### src/rtl/mem_arbiter_2to1.sv
// rtl/mem_arbiter_2to1.sv - two-port round-robin arbiter in front of a single memory controller
//
// Purpose: grants one of two requesters (port 0 = icache, port 1 = dcache)
// access to the memory controller, latches the granted request, and returns
// a one-cycle completion (or timeout abort) pulse to the owning port.
//
// Ports:
//   clk, rst                  clock, synchronous active-high reset
//   req_valid/rw/addr/wdata   per-port request (index 0 icache, 1 dcache)
//   resp_ready/resp_err       per-port completion pulse and abort flag
//   resp_rdata                shared read data, valid with resp_ready
//   mem_valid/rw/addr/wdata   request to the memory controller
//   mem_ready/mem_rdata       memory controller completion and read data
`timescale 1ns/1ps
module mem_arbiter_2to1 #(
  parameter int ADDR_W  = 20,
  parameter int LINE_W  = 32,
  parameter int TIMEOUT = 255
) (
  input  logic                   clk,
  input  logic                   rst,
  input  logic [1:0]             req_valid,
  input  logic [1:0]             req_rw,
  input  logic [1:0][ADDR_W-1:0] req_addr,
  input  logic [1:0][LINE_W-1:0] req_wdata,
  output logic [1:0]             resp_ready,
  output logic [1:0]             resp_err,
  output logic [LINE_W-1:0]      resp_rdata,
  output logic                   mem_valid,
  output logic                   mem_rw,
  output logic [ADDR_W-1:0]      mem_addr,
  output logic [LINE_W-1:0]      mem_wdata,
  input  logic                   mem_ready,
  input  logic [LINE_W-1:0]      mem_rdata
);

  localparam int CNT_W = $clog2(TIMEOUT + 1);
  localparam logic [CNT_W-1:0] CNT_MAX = CNT_W'(TIMEOUT);

  typedef enum logic [1:0] {
    IDLE  = 2'd0,
    BUSY0 = 2'd1,
    BUSY1 = 2'd2
  } state_t;

  state_t              state_q, state_d;
  logic                last_grant_q;
  logic [CNT_W-1:0]    cnt_q;
  logic                lat_rw_q;
  logic [ADDR_W-1:0]   lat_addr_q;
  logic [LINE_W-1:0]   lat_wdata_q;

  logic                grant;
  logic                take;
  logic                owner;

  // The memory side only ever sees the latched copy, so requesters may
  // change their fields while a transaction is in flight.
  assign mem_rw    = lat_rw_q;
  assign mem_addr  = lat_addr_q;
  assign mem_wdata = lat_wdata_q;

  always_comb begin
    state_d    = state_q;
    grant      = 1'b0;
    take       = 1'b0;
    owner      = (state_q == BUSY1);
    mem_valid  = 1'b0;
    resp_ready = 2'b00;
    resp_err   = 2'b00;
    resp_rdata = '0;

    case (state_q)
      IDLE: begin
        take = |req_valid;
        case (req_valid)
          2'b01:   grant = 1'b0;
          2'b10:   grant = 1'b1;
          // On a tie the port that did not win last time goes first.
          2'b11:   grant = ~last_grant_q;
          default: grant = 1'b0;
        endcase
        if (take) begin
          state_d = grant ? BUSY1 : BUSY0;
        end
      end

      BUSY0, BUSY1: begin
        mem_valid = 1'b1;
        // A completion in the timeout cycle still counts as a normal one.
        if (mem_ready) begin
          resp_ready[owner] = 1'b1;
          resp_rdata        = mem_rdata;
          state_d           = IDLE;
        end else if (cnt_q == CNT_MAX) begin
          resp_ready[owner] = 1'b1;
          resp_err[owner]   = 1'b1;
          state_d           = IDLE;
        end
      end

      default: state_d = IDLE;
    endcase

    // While reset is held the block is quiet, so an in-flight transaction
    // is abandoned without a response.
    if (rst) begin
      mem_valid  = 1'b0;
      resp_ready = 2'b00;
      resp_err   = 2'b00;
      resp_rdata = '0;
    end
  end

  always_ff @(posedge clk) begin
    if (rst) begin
      state_q      <= IDLE;
      last_grant_q <= 1'b1;
      cnt_q        <= '0;
      lat_rw_q     <= 1'b0;
      lat_addr_q   <= '0;
      lat_wdata_q  <= '0;
    end else begin
      state_q <= state_d;
      if (state_q == IDLE) begin
        if (take) begin
          last_grant_q <= grant;
          cnt_q        <= '0;
          lat_rw_q     <= req_rw[grant];
          lat_addr_q   <= req_addr[grant];
          lat_wdata_q  <= req_wdata[grant];
        end
      end else if (cnt_q != CNT_MAX) begin
        cnt_q <= cnt_q + CNT_W'(1);
      end
    end
  end

endmodule

### config.mk
export PLATFORM = asap7
export DESIGN_NAME = mem_arbiter_2to1
export DESIGN_NICKNAME = d
export VERILOG_FILES = /design/src/rtl/mem_arbiter_2to1.sv
export SDC_FILE = /design/constraint.sdc
export NUM_CORES = 1
export LEC_CHECK = 0
export BUFFER_PORTS_ARGS = -buffer_cell BUFx2_ASAP7_75t_R
export CORE_MARGIN = 2
export CORE_UTILIZATION = 35
export CORNER = WC
export DETAILED_ROUTE_END_ITERATION = 12
export GPL_TIMING_DRIVEN = 0
export HOLD_SLACK_MARGIN = 12.0
export PLACE_DENSITY_LB_ADDON = 0.05
export RECOVER_POWER = 25
export SLEW_MARGIN = 15
export SYNTH_ARGS = -nofsm -noshare
export SYNTH_HDL_FRONTEND = slang
export SYNTH_SLANG_ARGS = --single-unit
export TNS_END_PERCENT = 20
### constraint.sdc
# times in ps, capacitances in fF
create_clock -name clk -period 726 [get_ports clk]
set_input_delay 0 -clock clk [delete_from_list [all_inputs] [get_ports clk]]
set_output_delay 0 -clock clk [all_outputs]
set_load 1 [all_outputs]
### asap7_excerpts/config.mk
# From asap7/config.mk (excerpt)
# The design's config.mk overrides what is set with ?=.
export DONT_USE_CELLS          = *x1p*_ASAP7* *xp*_ASAP7*
export DONT_USE_CELLS          += SDF* ICG*
export IO_PLACER_H             ?= M4
export IO_PLACER_V             ?= M5
export PLACE_DENSITY ?= 0.60
export MIN_ROUTING_LAYER       ?= M2
export MIN_CLK_ROUTING_LAYER   ?= M4
export MAX_ROUTING_LAYER       ?= M7
### asap7_excerpts/tech.lef
# From asap7/lef/asap7_tech_1x_201209.lef (excerpt)
LAYER M2
  TYPE ROUTING ;
  DIRECTION HORIZONTAL ;
  WIDTH 0.018 ;
  PITCH 0.045 0.036 ;
END M2
LAYER M3
  TYPE ROUTING ;
  DIRECTION VERTICAL ;
  PITCH 0.036 ;
  WIDTH 0.018 ;
END M3
LAYER M4
  TYPE ROUTING ;
  DIRECTION HORIZONTAL ;
  PITCH 0.048 ;
  WIDTH 0.024 ;
END M4
LAYER M5
  TYPE ROUTING ;
  DIRECTION VERTICAL ;
  PITCH 0.048 ;
  WIDTH 0.024 ;
END M5
LAYER M6
  TYPE ROUTING ;
  DIRECTION HORIZONTAL ;
  PITCH 0.064 ;
  WIDTH 0.032 ;
END M6
LAYER M7
  TYPE ROUTING ;
  DIRECTION VERTICAL ;
  PITCH 0.064 ;
  WIDTH 0.032 ;
  TYPE ROUTING ;
  DIRECTION VERTICAL ;
END M7
# From asap7/lef/asap7sc7p5t_28_R_1x_220121a.lef (excerpt)
SITE asap7sc7p5t
  CLASS CORE ;
  SIZE 0.054 BY 0.270 ;
END asap7sc7p5t
### asap7_excerpts/setRC.tcl
# From asap7/setRC.tcl (excerpt)
# kohm/um and fF/um, for estimates until the routed wires are extracted.
set_layer_rc -layer M2 -resistance 4.62311E-02 -capacitance 1.84542E-01
set_layer_rc -layer M3 -resistance 3.63251E-02 -capacitance 1.53955E-01
set_layer_rc -layer M4 -resistance 2.03083E-02 -capacitance 1.89434E-01
set_layer_rc -layer M5 -resistance 1.93005E-02 -capacitance 1.71593E-01
set_layer_rc -layer M6 -resistance 1.18619E-02 -capacitance 1.76146E-01
set_layer_rc -layer M7 -resistance 1.25311E-02 -capacitance 1.47030E-01
set_wire_rc -signal -resistance 3.23151E-02 -capacitance 1.73323E-01
set_wire_rc -clock -resistance 5.13971E-02 -capacitance 1.44549E-01
### asap7_excerpts/cells.lib
/* An excerpt, not the whole library; the values are those that the flow read. It holds, for a
   selection of cell families, the type with the most total area after synthesis of the first run.
   It also covers part of the worst setup path after synthesis of the first run. Delay tables are
   given for some arcs of that path, cut to the rows and columns near its slews and loads. Of an
   arc's conditions, only those that set its delay on the path are kept. Units and nominal
   conditions, the same in each file, are given once. Other cells, attributes and tables are
   omitted. */
/* asap7/lib/NLDM/asap7sc7p5t_INVBUF_RVT_SS_nldm_220122.lib.gz */
library (asap7sc7p5t_INVBUF_RVT_SS_nldm_211120) {
  delay_model : table_lookup;
  capacitive_load_unit (1,ff);
  leakage_power_unit : "1pW";
  time_unit : "1ps";
  voltage_unit : "1V";
  nom_temperature : 100;
  nom_voltage : 0.63;
  operating_conditions (PVT_0P63V_100C) {
    process : 1;
    temperature : 100;
    voltage : 0.63;
  }
  lu_table_template (delay_template_7x7_x1) {
    variable_1 : input_net_transition;
    variable_2 : total_output_net_capacitance;
  }
  cell (BUFx12f_ASAP7_75t_R) {
    area : 0.26244;
    pin (Y) {
      direction : output;
      function : "A";
      timing () {
        related_pin : "A";
        timing_sense : positive_unate;
        timing_type : combinational;
        cell_fall (delay_template_7x7_x1) {
          index_1 ("10, 20, 40");
          index_2 ("5.76, 11.52, 23.04");
          values ( \
            "25.4986, 28.969, 34.8363", \
            "29.0593, 32.5401, 38.3437", \
            "35.9052, 39.4659, 45.3064" \
          );
        }
      }
    }
    pin (A) {
      direction : input;
      capacitance : 2.17579;
      rise_capacitance : 2.17579;
      fall_capacitance : 2.17482;
    }
  }
  cell (BUFx2_ASAP7_75t_R) {
    area : 0.0729;
    leakage_power () {
      value : 1885.9;
    }
    pin (Y) {
      direction : output;
      function : "A";
    }
    pin (A) {
      direction : input;
      capacitance : 0.5065;
      rise_capacitance : 0.5065;
      fall_capacitance : 0.506375;
    }
  }
  cell (BUFx6f_ASAP7_75t_R) {
    area : 0.1458;
    pin (Y) {
      direction : output;
      function : "A";
      timing () {
        related_pin : "A";
        timing_sense : positive_unate;
        timing_type : combinational;
        cell_fall (delay_template_7x7_x1) {
          index_1 ("20, 40");
          index_2 ("2.88, 5.76, 11.52");
          values ( \
            "28.8082, 32.1925, 37.8381", \
            "35.6888, 39.0962, 44.7122" \
          );
        }
      }
    }
    pin (A) {
      direction : input;
      capacitance : 1.11924;
      rise_capacitance : 1.11924;
      fall_capacitance : 1.11802;
    }
  }
  cell (INVx1_ASAP7_75t_R) {
    area : 0.04374;
    leakage_power () {
      value : 707.158;
    }
    pin (Y) {
      direction : output;
      function : "!A";
    }
    pin (A) {
      direction : input;
      capacitance : 0.578766;
      rise_capacitance : 0.578766;
      fall_capacitance : 0.578112;
    }
  }
}
/* asap7/lib/NLDM/asap7sc7p5t_OA_RVT_SS_nldm_211120.lib.gz */
library (asap7sc7p5t_OA_RVT_SS_nldm_211120) {
  lu_table_template (delay_template_7x7_x1) {
    variable_1 : input_net_transition;
    variable_2 : total_output_net_capacitance;
  }
  cell (OA211x2_ASAP7_75t_R) {
    area : 0.11664;
    pin (Y) {
      direction : output;
      function : "(A1 * B * C) + (A2 * B * C)";
      timing () {
        related_pin : "B";
        timing_sense : positive_unate;
        timing_type : combinational;
        when : "(A1 * A2 * C)";
        cell_fall (delay_template_7x7_x1) {
          index_1 ("10, 20, 40");
          index_2 ("1.44, 2.88");
          values ( \
            "54.3689, 60.5942", \
            "57.5715, 63.7942", \
            "64.5959, 70.8144" \
          );
        }
      }
      timing () {
        related_pin : "C";
        timing_sense : positive_unate;
        timing_type : combinational;
        when : "(A1 * A2 * B)";
        cell_fall (delay_template_7x7_x1) {
          index_1 ("10, 20");
          index_2 ("1.44, 2.88");
          values ( \
            "56.8892, 63.1709", \
            "60.2558, 66.5479" \
          );
        }
      }
    }
    pin (A1) {
      direction : input;
      capacitance : 0.452518;
      rise_capacitance : 0.450054;
      fall_capacitance : 0.452518;
    }
    pin (A2) {
      direction : input;
      capacitance : 0.481403;
      rise_capacitance : 0.481403;
      fall_capacitance : 0.480953;
    }
    pin (B) {
      direction : input;
      capacitance : 0.364942;
      rise_capacitance : 0.364942;
      fall_capacitance : 0.359935;
    }
    pin (C) {
      direction : input;
      capacitance : 0.375156;
      rise_capacitance : 0.375156;
      fall_capacitance : 0.368269;
    }
  }
  cell (OA21x2_ASAP7_75t_R) {
    area : 0.10206;
    leakage_power () {
      value : 2495.68;
    }
    pin (Y) {
      direction : output;
      function : "(A1 * B) + (A2 * B)";
    }
    pin (A1) {
      direction : input;
      capacitance : 0.513005;
      rise_capacitance : 0.508331;
      fall_capacitance : 0.513005;
    }
    pin (A2) {
      direction : input;
      capacitance : 0.542924;
      rise_capacitance : 0.542924;
      fall_capacitance : 0.542145;
    }
    pin (B) {
      direction : input;
      capacitance : 0.531608;
      rise_capacitance : 0.531608;
      fall_capacitance : 0.525547;
    }
  }
}
/* asap7/lib/NLDM/asap7sc7p5t_SEQ_RVT_SS_nldm_220123.lib */
library (asap7sc7p5t_SEQ_RVT_SS_nldm_220123) {
  lu_table_template (delay_template_7x7) {
    variable_1 : input_net_transition;
    variable_2 : total_output_net_capacitance;
  }
  cell (DFFHQNx1_ASAP7_75t_R) {
    area : 0.2916;
    leakage_power () {
      value : 3148.24;
    }
    pin (QN) {
      direction : output;
      function : "IQN";
      timing () {
        related_pin : "CLK";
        timing_sense : non_unate;
        timing_type : rising_edge;
        cell_fall (delay_template_7x7) {
          index_1 ("5, 10");
          index_2 ("2.88, 5.76, 11.52");
          values ( \
            "90.3294, 109.369, 140.568", \
            "92.1511, 111.196, 142.39" \
          );
        }
      }
    }
    pin (CLK) {
      direction : input;
      capacitance : 0.446638;
      rise_capacitance : 0.446567;
      fall_capacitance : 0.446638;
    }
    pin (D) {
      direction : input;
      capacitance : 0.524726;
      rise_capacitance : 0.524726;
      fall_capacitance : 0.518657;
    }
    ff (IQN,IQNN) {
      clocked_on : "CLK";
      next_state : "!D";
    }
  }
}
/* asap7/lib/NLDM/asap7sc7p5t_SIMPLE_RVT_SS_nldm_211120.lib.gz */
library (asap7sc7p5t_SIMPLE_RVT_SS_nldm_211120) {
  lu_table_template (delay_template_7x7_x1) {
    variable_1 : input_net_transition;
    variable_2 : total_output_net_capacitance;
  }
  cell (AND2x4_ASAP7_75t_R) {
    area : 0.1458;
    pin (Y) {
      direction : output;
      function : "(A * B)";
      timing () {
        related_pin : "A";
        timing_sense : positive_unate;
        timing_type : combinational;
        cell_fall (delay_template_7x7_x1) {
          index_1 ("40, 80, 160");
          index_2 ("2.88, 5.76");
          values ( \
            "41.166, 45.7894", \
            "52.9337, 57.8123", \
            "68.7094, 74.0895" \
          );
        }
      }
    }
    pin (A) {
      direction : input;
      capacitance : 0.952813;
      rise_capacitance : 0.952813;
      fall_capacitance : 0.933266;
    }
    pin (B) {
      direction : input;
      capacitance : 0.914873;
      rise_capacitance : 0.914334;
      fall_capacitance : 0.914873;
    }
  }
  cell (AND3x1_ASAP7_75t_R) {
    area : 0.08748;
    leakage_power () {
      value : 1507.8;
    }
    pin (Y) {
      direction : output;
      function : "(A * B * C)";
    }
    pin (A) {
      direction : input;
      capacitance : 0.548668;
      rise_capacitance : 0.547046;
      fall_capacitance : 0.548668;
    }
    pin (B) {
      direction : input;
      capacitance : 0.511133;
      rise_capacitance : 0.511133;
      fall_capacitance : 0.501984;
    }
    pin (C) {
      direction : input;
      capacitance : 0.510343;
      rise_capacitance : 0.510343;
      fall_capacitance : 0.499426;
    }
  }
  cell (OR3x1_ASAP7_75t_R) {
    area : 0.08748;
    pin (Y) {
      direction : output;
      function : "(A) + (B) + (C)";
      timing () {
        related_pin : "C";
        timing_sense : positive_unate;
        timing_type : combinational;
        cell_fall (delay_template_7x7_x1) {
          index_1 ("10, 20");
          index_2 ("0.72, 1.44");
          values ( \
            "44.2832, 49.8127", \
            "46.2898, 51.8108" \
          );
        }
      }
    }
    pin (A) {
      direction : input;
      capacitance : 0.549179;
      rise_capacitance : 0.549179;
      fall_capacitance : 0.548439;
    }
    pin (B) {
      direction : input;
      capacitance : 0.510903;
      rise_capacitance : 0.504309;
      fall_capacitance : 0.510903;
    }
    pin (C) {
      direction : input;
      capacitance : 0.511424;
      rise_capacitance : 0.50249;
      fall_capacitance : 0.511424;
    }
  }
}
# Cells and area after synthesis of the first run, for the excerpt's cell types
[synth_cells_by_type] cell="DFFHQNx1" n=64 area_um2=18.662
[synth_cells_by_type] cell="OA21x2" n=99 area_um2=10.104
[synth_cells_by_type] cell="AND3x1" n=35 area_um2=3.062
[synth_cells_by_type] cell="BUFx2" n=42 area_um2=3.062
[synth_cells_by_type] cell="INVx1" n=62 area_um2=2.712
[synth_cells_by_type] cell="OA211x2" n=13 area_um2=1.516
[synth_cells_by_type] cell="OR3x1" n=16 area_um2=1.400
[synth_cells_by_type] cell="BUFx6f" n=6 area_um2=0.875
[synth_cells_by_type] cell="BUFx12f" n=1 area_um2=0.262
[synth_cells_by_type] cell="AND2x4" n=1 area_um2=0.146
[synth_cells_by_type] cell="types not in the excerpt (17)" n=87 area_um2=10.848
[synth_cells_by_type] cell="total" n=426 area_um2=52.648

# Slew, load and delay along the worst setup path after synthesis of the first run
# No wires, ideal clock.
[synth_launch] path_kind="reg-to-reg" launch_clk_at_ps=0.0
[synth_path_arcs] cell="DFFHQNx1" arc="CLK -> QN" edges="rise -> fall" input_transition_ps=0.0 output_load_fF=4.63 cell_delay_ps=100.0 t_out_ps=100.0
[synth_path_arcs] cell="AND2x4" arc="A -> Y" edges="fall -> fall" input_transition_ps=71.1 output_load_fF=3.57 cell_delay_ps=51.5 t_out_ps=151.5
[synth_path_arcs] cell="OA211x2" arc="C -> Y" edges="fall -> fall" input_transition_ps=18.7 output_load_fF=1.12 cell_delay_ps=58.4 t_out_ps=210.0
[synth_path_arcs] cell="BUFx6f" arc="A -> Y" edges="fall -> fall" input_transition_ps=22.9 output_load_fF=6.25 cell_delay_ps=33.7 t_out_ps=243.6
[synth_path_arcs] cell="BUFx12f" arc="A -> Y" edges="fall -> fall" input_transition_ps=17.9 output_load_fF=4.86 cell_delay_ps=27.8 t_out_ps=271.4
[synth_path_arcs] cell="OR3x1" arc="C -> Y" edges="fall -> fall" input_transition_ps=12.0 output_load_fF=0.36 cell_delay_ps=41.9 t_out_ps=313.3
[synth_path_arcs] cell="OA211x2" arc="B -> Y" edges="fall -> fall" input_transition_ps=15.8 output_load_fF=1.12 cell_delay_ps=54.8 t_out_ps=368.2
[synth_path_arcs] cell="BUFx6f" arc="A -> Y" edges="fall -> fall" input_transition_ps=22.9 output_load_fF=0.52 cell_delay_ps=27.0 t_out_ps=395.2
[synth_capture] arrival_time_ps=395.2 required_time_ps=718.1 path_slack_ps=322.9

==> impl_metrics.tcl, run 1 <==
set metrics [dict create \
    status "finished, final reports clean" \
    utilization_pct 61.5 \
    setup_ws_ps 260 \
    swShare_pct 28.0 \
    post-route-period-util_pct 64.1 \
    grtUsageTotal_pct 8.61 \
    drc 0 \
    viasPerCell 6.14 \
    path_class "reg2reg" \
    grt_max_degree 12 \
    place_congestion 0.572 \
    clock-sinks 64 \
    p_leak_nw 1170 \
    grt_pass1_vias 5574 \
    syn_nets 569 \
    end_kind "register" \
    tightest_slew_ps 125 \
    syn-cell-area_um2 52.6 \
    cts_htree_levels 3 \
    die_w_um 16.3 \
    p_int_mw 0.207 \
    combPwrFrac_pct 40.9 \
    rsz0062_at_grt "false" \
    synth_seq_cells 64 \
    pre_cts_slack_ps 300 \
    p_per_area_nw_per_um2 3240 \
    num_io_pins 233 \
    cap_violations 0 \
    portBuffers 230 \
    routed_wl_um 1970 \
    hold_path_class "in2reg" \
    drt-pass1-iter-count 4 \
    syn2layout_area_growth_pct 69.3 \
    reg2reg_to "mem_wdata[21]" \
    holdPathStages 5 \
    power.share.sequential_pct 34.9 \
    cts_buffers 9 \
    yosys_warnings 1 \
    multi_input_area_um2 27.1 \
    wl_m4_um 291 \
    clock_latency_ps 92 \
    nets 1017 \
    cp-startpoint "state_q[1]" \
    routedWlPerCell_um 2.04 \
    dpl.cell_count 744 \
    period_minus_slack_ps 466 \
    final_area_um2 89.1 \
    hold_end "cnt_q[3]" \
    maxSlewHeadroom_pct 61.0 \
    skew_ps 6.75 \
    arrival_ps 554 \
    syn_inst 426 \
    slew_viol_final 0 \
    r2r-start "state_q[1]" \
    die_h_um 16.3 \
    hold_viol 0 \
    reg2reg_slack_ps 260 \
    ant_nets 0 \
    r2r_cells 8 \
    die_area_um2 265 \
    avgSynthCellArea_um2 0.124 \
    cts_tree "done" \
    grt_first_pass_wirelength_um 2910 \
    core_region_area_um2 145 \
    regArea_um2 18.7 \
    drive_gt1_share_pct 75.8 \
    wl_m2_um 728 \
    worstHoldStart "rst" \
    drtIter0Drc 124 \
    dp.final_hpwl_um 1420 \
    initial_core_util_pct 36.3 \
    cts_root_buf "BUFx4" \
    holdWs_ps 20.3 \
    num_rows 44 \
    final_cell_count_no_fill 967 \
    clock_power_share_pct 24.2 \
    fin_total_pwr_mw 0.289 \
    clk_path_buf_depth 2 \
    vias 5933 \
    dr_wl_m3_um 823 \
    clkTransAtPathRegs_ps 32 \
    yosysUniqueCellTypes 27 \
    switchingPower_mw 0.0810 \
    antennaDiodeCount 0 \
    ys_seq_area_share_pct 35.4 \
    cp_max_fo 10 \
    setup_tns_ps 0 \
    nFillCells 828 \
    clock.fmax_mhz 2150 \
    startpoint_type "register" \
    ir_drop_v 0.00122 \
    postCtsSetupRepairBufs 0 \
    required_ps 815 \
    setup_viol 0 \
    dpl-instance-area_um2 72.0 \
    overflow 0 \
]
routing by layer:
| layer | up-vias | part of all wire [%] | track usage [%] |
|---|---|---|---|
| M3 | 452 | 42 | 15.4 |
| M1 | 2366 | - | - |
| M2 | 3004 | 37 | 17.3 |
| M7 | - | 0 | 0 |
| M4 | 111 | 15 | 5.64 |
| M6 | 0 | 0 | 0 |
| M5 | 0 | 6.5 | 4.14 |
final cells by class:
class,count,area share [%]
Tap cell,88,2.88
Buffer,49,4.71
Inverter,62,3.04
Clock buffer,14,2.09
Sequential cell,64,20.9
Clock inverter,2,0.213
Multi-Input combinational cell,251,30.4
Timing Repair Buffer,437,35.7
Yosys cell counts:
cell type | instances | area share (%)
BUFx6f | 6 | 1.7
AO21x1 | 6 | 1.0
AND3x1 | 35 | 5.8
OA22x2 | 44 | 12
INVx1 | 62 | 5.2
AND2x2 | 3 | 0.50
XNOR2x2 | 1 | 0.30
OR2x2 | 2 | 0.33
BUFx2 | 42 | 5.8
NOR2x1 | 10 | 1.7
AND4x1 | 3 | 0.58
AOI21x1 | 3 | 0.66
OA211x2 | 13 | 2.9
OR4x1 | 2 | 0.39
AO32x1 | 1 | 0.22
OR5x1 | 2 | 0.44
AOI211x1 | 1 | 0.33
BUFx12f | 1 | 0.50
AO221x1 | 1 | 0.28
NOR3x1 | 1 | 0.30
OAI21x1 | 2 | 0.44
NAND2x1 | 4 | 0.66
OA21x2 | 99 | 19
DFFHQNx1 | 64 | 35
XOR2x2 | 1 | 0.30
AND2x4 | 1 | 0.28
OR3x1 | 16 | 2.7
flip-flops by register name, indices dropped and copies added (netlist names):
name	count
state_q	2
cnt_q	8
mem_addr	20
mem_rw	1
last_grant_q	1
mem_wdata	32
layout by cell type, fill, tap and decap left out, drive strengths merged:
master    n
BUF     500
OA21     99
DFFHQN   64
INV      64
OA22     44
AND3     35
OR3      16
OA211    13
NOR2     10
AO21      6
NAND2     4
AND2      4
AND4      3
AOI21     3
OR5       2
OAI21     2
OR4       2
OR2       2
XOR2      1
NOR3      1
XNOR2     1
AO221     1
AO32      1
AOI211    1
kinds of logic (layout without fill, tap and decap cells):
| kind of cell | Yosys count | after routing | synth area share (%) |
|---|---|---|---|
| simple gates | 79 | 79 | 13.6 |
| compound gates | 170 | 170 | 37.2 |
| buf+inv | 111 | 564 | 13.1 |
| flops | 64 | 64 | 35.4 |
| xor+xnor | 2 | 2 | 0.609 |
worst max path at each step:
stage	slack [ps]	cells past startpoint	endpoint
detailed placement	300	7	mem_addr[16]
global placement	302	7	mem_addr[17]
CTS	265	8	mem_wdata[11]
global route	248	8	mem_wdata[23]
finish	260	8	mem_wdata[21]
floorplan	323	7	mem_addr[14]
power by group through the flow:
stage | Combinational, mW | Clock (mW) | Sequential [mW]
after floorplan | 0.0628 | 0 | 0.104
after global routing | 0.124 | 0.0737 | 0.101
after global placement | 0.0930 | 0 | 0.104
after detailed placement | 0.0934 | 0 | 0.104
final | 0.118 | 0.0700 | 0.101
after CTS | 0.112 | 0.0712 | 0.101
critical path, stage by stage (launching register included):
cell	delay [ps]
DFFHQNx1	117
AND2x4	56
OA211x2	60
BUFx6f	36
BUFx2	50
OA22x2	47
BUFx2	29
OA21x2	35
BUFx2	28
what timing repair did:
| action | in CTS | in global routing |
|---|---|---|
| hold buffers | 156 | 51 |
| endpoints found under the hold margin | 60 | 15 |
| resized for setup | 0 | 0 |
Note: power is estimated with default switching activity, not from simulation.
==> inputs of run 2 (changes only) <==
- clock period: 726 -> 450 ps (I/O delays scaled with it)
==> impl_metrics.tcl, run 2 (same netlist as run 1, synthesis figures left out) <==
set metrics [dict create \
    status "finished, final reports clean" \
    clock.fmax_mhz 2290 \
    dpl-instance-area_um2 72.0 \
    cts_tree "done" \
    routed_wl_um 1970 \
    place_congestion 0.572 \
    routedWlPerCell_um 2.03 \
    maxSlewHeadroom_pct 60.4 \
    hold_path_class "in2reg" \
    overflow 0 \
    grt_first_pass_wirelength_um 2860 \
    clock_latency_ps 92 \
    cts_htree_levels 3 \
    max_stage_delay_ps 115 \
    reg2reg_to "mem_wdata[5]" \
    hold_end "cnt_q[3]" \
    dp.final_hpwl_um 1420 \
    r2r-start "state_q[1]" \
    p_per_area_nw_per_um2 5130 \
    grtUsageTotal_pct 8.42 \
    holdPathStages 5 \
    path_class "reg2out" \
    largest_reg_flops 32 \
    cts_buffers 9 \
    num_io_pins 233 \
    path_delay_family "flip-flops" \
    grt_max_degree 12 \
    drtIter0Drc 126 \
    period_minus_slack_ps 436 \
    drive_gt1_share_pct 75.9 \
    cts_root_buf "BUFx4" \
    p_leak_nw 1160 \
    reg2reg_slack_ps 17 \
    grt_pass1_vias 5499 \
    setup_viol 0 \
    core_region_area_um2 145 \
    arrival_ps 436 \
    tightest_slew_ps 127 \
    antennaDiodeCount 0 \
    cp_slowest_cell "DFFHQNx1" \
    skew_ps 6.71 \
    end_kind "primary output" \
    viasPerCell 6.11 \
    utilization_pct 61.6 \
    slew_viol_final 0 \
    drt-pass1-iter-count 2 \
    portBuffers 230 \
    clkTransAtPathRegs_ps 31 \
    rsz0062_at_grt "true" \
    worstHoldStart "rst" \
    hold_viol 0 \
    ant_nets 0 \
    final_cell_count_no_fill 970 \
    mostFrequentLayoutCells "482 x BUFx2, 99 x OA21x2, 64 x DFFHQNx1" \
    crit_chain "XOR2x2 > AND2x2 > BUFx2 > AND3x1 > BUFx2" \
    required_ps 450 \
    vias 5924 \
    nets 1020 \
    die_area_um2 265 \
    r2r_cells 8 \
    die_w_um 16.3 \
    syn2layout_area_growth_pct 69.7 \
    drc 0 \
    post-route-period-util_pct 96.9 \
    clock-sinks 64 \
    final_area_um2 89.4 \
    ir_drop_v 0.00191 \
    initial_core_util_pct 36.3 \
    cap_violations 0 \
    cp_max_fo 10 \
    num_rows 44 \
    clk_path_buf_depth 2 \
    layout_commonest_cell "BUFx2" \
    dpl.cell_count 744 \
    die_h_um 16.3 \
    startpoint_type "register" \
    crit_top_cell "BUFx2" \
    path_buf_inv 2 \
]
==> run 2: tightest hold or removal path: cells and delay by family <==
family / cells / cell delay (ps)
buf+inv: 4 / 114
compound gates: 1 / 17
==> run 2: metrics by stage <==
| step | TNS [ps] | worst slack, ps | total power [mW] | hold WS, ps |
|---|---|---|---|---|
| 2_1_floorplan | 0 | 46.9 | 0.268 | 21.1 |
| 3_3_place_gp | 0 | 25.8 | 0.317 | 49.5 |
| 3_5_place_dp | 0 | 24.1 | 0.318 | 48.5 |
| 4_1_cts | 0 | 6.00 | 0.452 | -19.8 |
| 5_1_grt | -78.2 | -6.75 | 0.474 | 19.7 |
| 6_report | 0 | 13.9 | 0.458 | 20.4 |
==> run 2: power breakdown <==
part | internal, mW | switching [mW]
clock network | 0.0628 | 0.0502
registers | 0.157 | 0.00540
logic | 0.109 | 0.0731
total | 0.328 | 0.129
==> run 2: area by class of cell <==
| type | count | area [um^2] |
|---|---|---|
| clock buffers | 14 | 1.87 |
| clock inverters | 2 | 0.190 |
| plain buffers | 49 | 4.21 |
| fillers | 793 | 55.6 |
| multi-input cells | 251 | 27.1 |
| well taps | 88 | 2.57 |
| repair buffers | 440 | 32.1 |
| inverters | 62 | 2.71 |
| flip-flops and latches | 64 | 18.7 |
==> run 2: worst max path at each step <==
stage,start,end,cells after the start
floorplan,state_q[1],mem_addr[14],7
finish,state_q[0],resp_rdata[27],5
CTS,state_q[1],cnt_q[5],6
detailed placement,state_q[1],mem_addr[16],7
global placement,state_q[1],mem_addr[17],7
global route,state_q[0],resp_rdata[27],5
==> run 2: timing repair <==
item                       4_1_cts  5_1_grt
hold buffers                   154       53
setup endpoints to repair        0       33
setup buffers                    0        3
hold endpoints to repair        60       47
resized for setup                0        1
==> run 2: layer usage <==
metal	routed length, um	track usage, %
M2	738	17.6
M3	817	14.9
M4	289	5.08
M5	127	3.91
M6	0	0
M7	0	0
==> inputs of run 3 (changes only) <==
- CELL_PAD_IN_SITES_DETAIL_PLACEMENT: default -> 1
- CELL_PAD_IN_SITES_GLOBAL_PLACEMENT: default -> 1
- CORE_UTILIZATION: 35 -> 34
==> impl_metrics.tcl, run 3 (same netlist as run 1, synthesis figures left out) <==
set metrics [dict create \
    p_per_area_nw_per_um2 5220 \
    rsz0062_at_grt "false" \
    syn2layout_area_growth_pct 69.7 \
    clock-sinks 64 \
    final_cell_count_no_fill 970 \
    cp_max_fo 10 \
    skew_ps 5.80 \
    period_minus_slack_ps 434 \
    setup_ws_ps 15.8 \
    wl_m2_um 807 \
    nFillCells 1319 \
    maxSlewHeadroom_pct 62.5 \
    pre_cts_slack_ps 24.3 \
    cts_htree_levels 3 \
    ant_nets 0 \
    clock.fmax_mhz 2300 \
    drc 0 \
    num_io_pins 233 \
    cap_violations 0 \
    routed_wl_um 2360 \
    clkTransAtPathRegs_ps 33 \
    setup_tns_ps 0 \
    status "finished, final reports clean" \
    drt-pass1-iter-count 3 \
    tightest_slew_ps 120 \
    routedWlPerCell_um 2.43 \
    setup_viol 0 \
    grt_first_pass_wirelength_um 3150 \
    drtIter0Drc 118 \
    hold_path_class "in2reg" \
    drive_gt1_share_pct 75.8 \
    clock_latency_ps 91 \
    post-route-period-util_pct 96.5 \
    die_area_um2 270 \
    place_congestion 0.559 \
    path_class "reg2reg" \
    grt_pass1_vias 5672 \
    p_leak_nw 1150 \
    clk_path_buf_depth 2 \
    cts_root_buf "BUFx4" \
    largest_reg_flops 32 \
    overflow 0 \
    viasPerCell 6.25 \
    dp.final_hpwl_um 1530 \
    dr_wl_m3_um 1030 \
    portBuffers 230 \
    startpoint_type "register" \
    arrival_ps 523 \
    cts_tree "done" \
    layout_commonest_cell "BUFx2" \
    die_w_um 16.4 \
    slew_viol_final 0 \
    hold_viol 0 \
    core_region_area_um2 150 \
    mostFrequentLayoutCells "479 x BUFx2, 99 x OA21x2, 64 x DFFHQNx1" \
    initial_core_util_pct 35.0 \
    die_h_um 16.4 \
    grtUsageTotal_pct 9.41 \
    required_ps 539 \
    num_rows 45 \
    antennaDiodeCount 0 \
    end_kind "register" \
    grt_max_degree 11 \
    ir_drop_v 0.00170 \
    wl_m4_um 366 \
    vias 6062 \
    nets 1018 \
    cts_buffers 9 \
    dpl.cell_count 746 \
    utilization_pct 59.5 \
]
[run 3: cell types whose count changed in the layout (fill, tap and decap cells not counted)]
cell	previous run	this run
BUFx10	1	2
BUFx2	482	479
BUFx3	1	4
BUFx4f	2	1
INVx3	1	0
INVx6	1	0
[run 3: layout make-up]
class | count | area [um^2] | area share, %
plain buffers | 49 | 4.24 | 4.75
multi-input cells | 251 | 27.1 | 30.3
inverters | 62 | 2.71 | 3.03
well taps | 90 | 2.62 | 2.94
clock buffers | 16 | 2.10 | 2.35
repair buffers | 438 | 31.9 | 35.7
flip-flops and latches | 64 | 18.7 | 20.9
[run 3: path summary, 6_finish.rpt]
path / startpoint / cells after the start / slack, ps / to
setup / recovery: state_q[1] / 8 / 16 / mem_wdata[9]
hold / removal: rst / 5 / 20 / cnt_q[5]
setup reg to reg: state_q[1] / 8 / 16 / mem_wdata[9]
hold reg to reg: cnt_q[7] / 1 / 84 / cnt_q[7]
[run 3: what timing repair did]
| action | 4_1_cts | 5_1_grt |
|---|---|---|
| endpoints found under the hold margin | 60 | 46 |
| setup buffers | 0 | 2 |
| hold buffers | 154 | 52 |
| setup endpoints to repair | 0 | 30 |
| resized for setup | 0 | 3 |
[run 3: metrics by stage]
step	cell area (um^2)	hold slack, ps	total power [mW]
after detailed placement	72.0	51.1	0.319
after global routing	89.4	19.0	0.481
after floorplan	52.6	21.1	0.268
final	89.4	20.1	0.466
after global placement	72.0	49.7	0.318
after CTS	85.4	-18.0	0.456
[run 3: critical path, stage by stage, from the launching register on]
cell and delay (ps):
DFFHQNx1 113, AND2x4 55, OA211x2 60, BUFx6f 36
BUFx12f 32, OA22x2 40, BUFx2 29, OA21x2 35
BUFx2 28
[run 3: power breakdown]
group / leakage (nW) / internal, mW / switching (mW)
clock network: 38.0 / 0.0681 / 0.0489
registers: 181 / 0.157 / 0.00567
logic: 936 / 0.108 / 0.0771
[run 3: metal layers]
metal,share of wire [%],track usage [%]
M2,34,18.5
M3,44,17.5
M4,16,6.40
M5,6.3,3.97
M6,0,0
M7,0,0
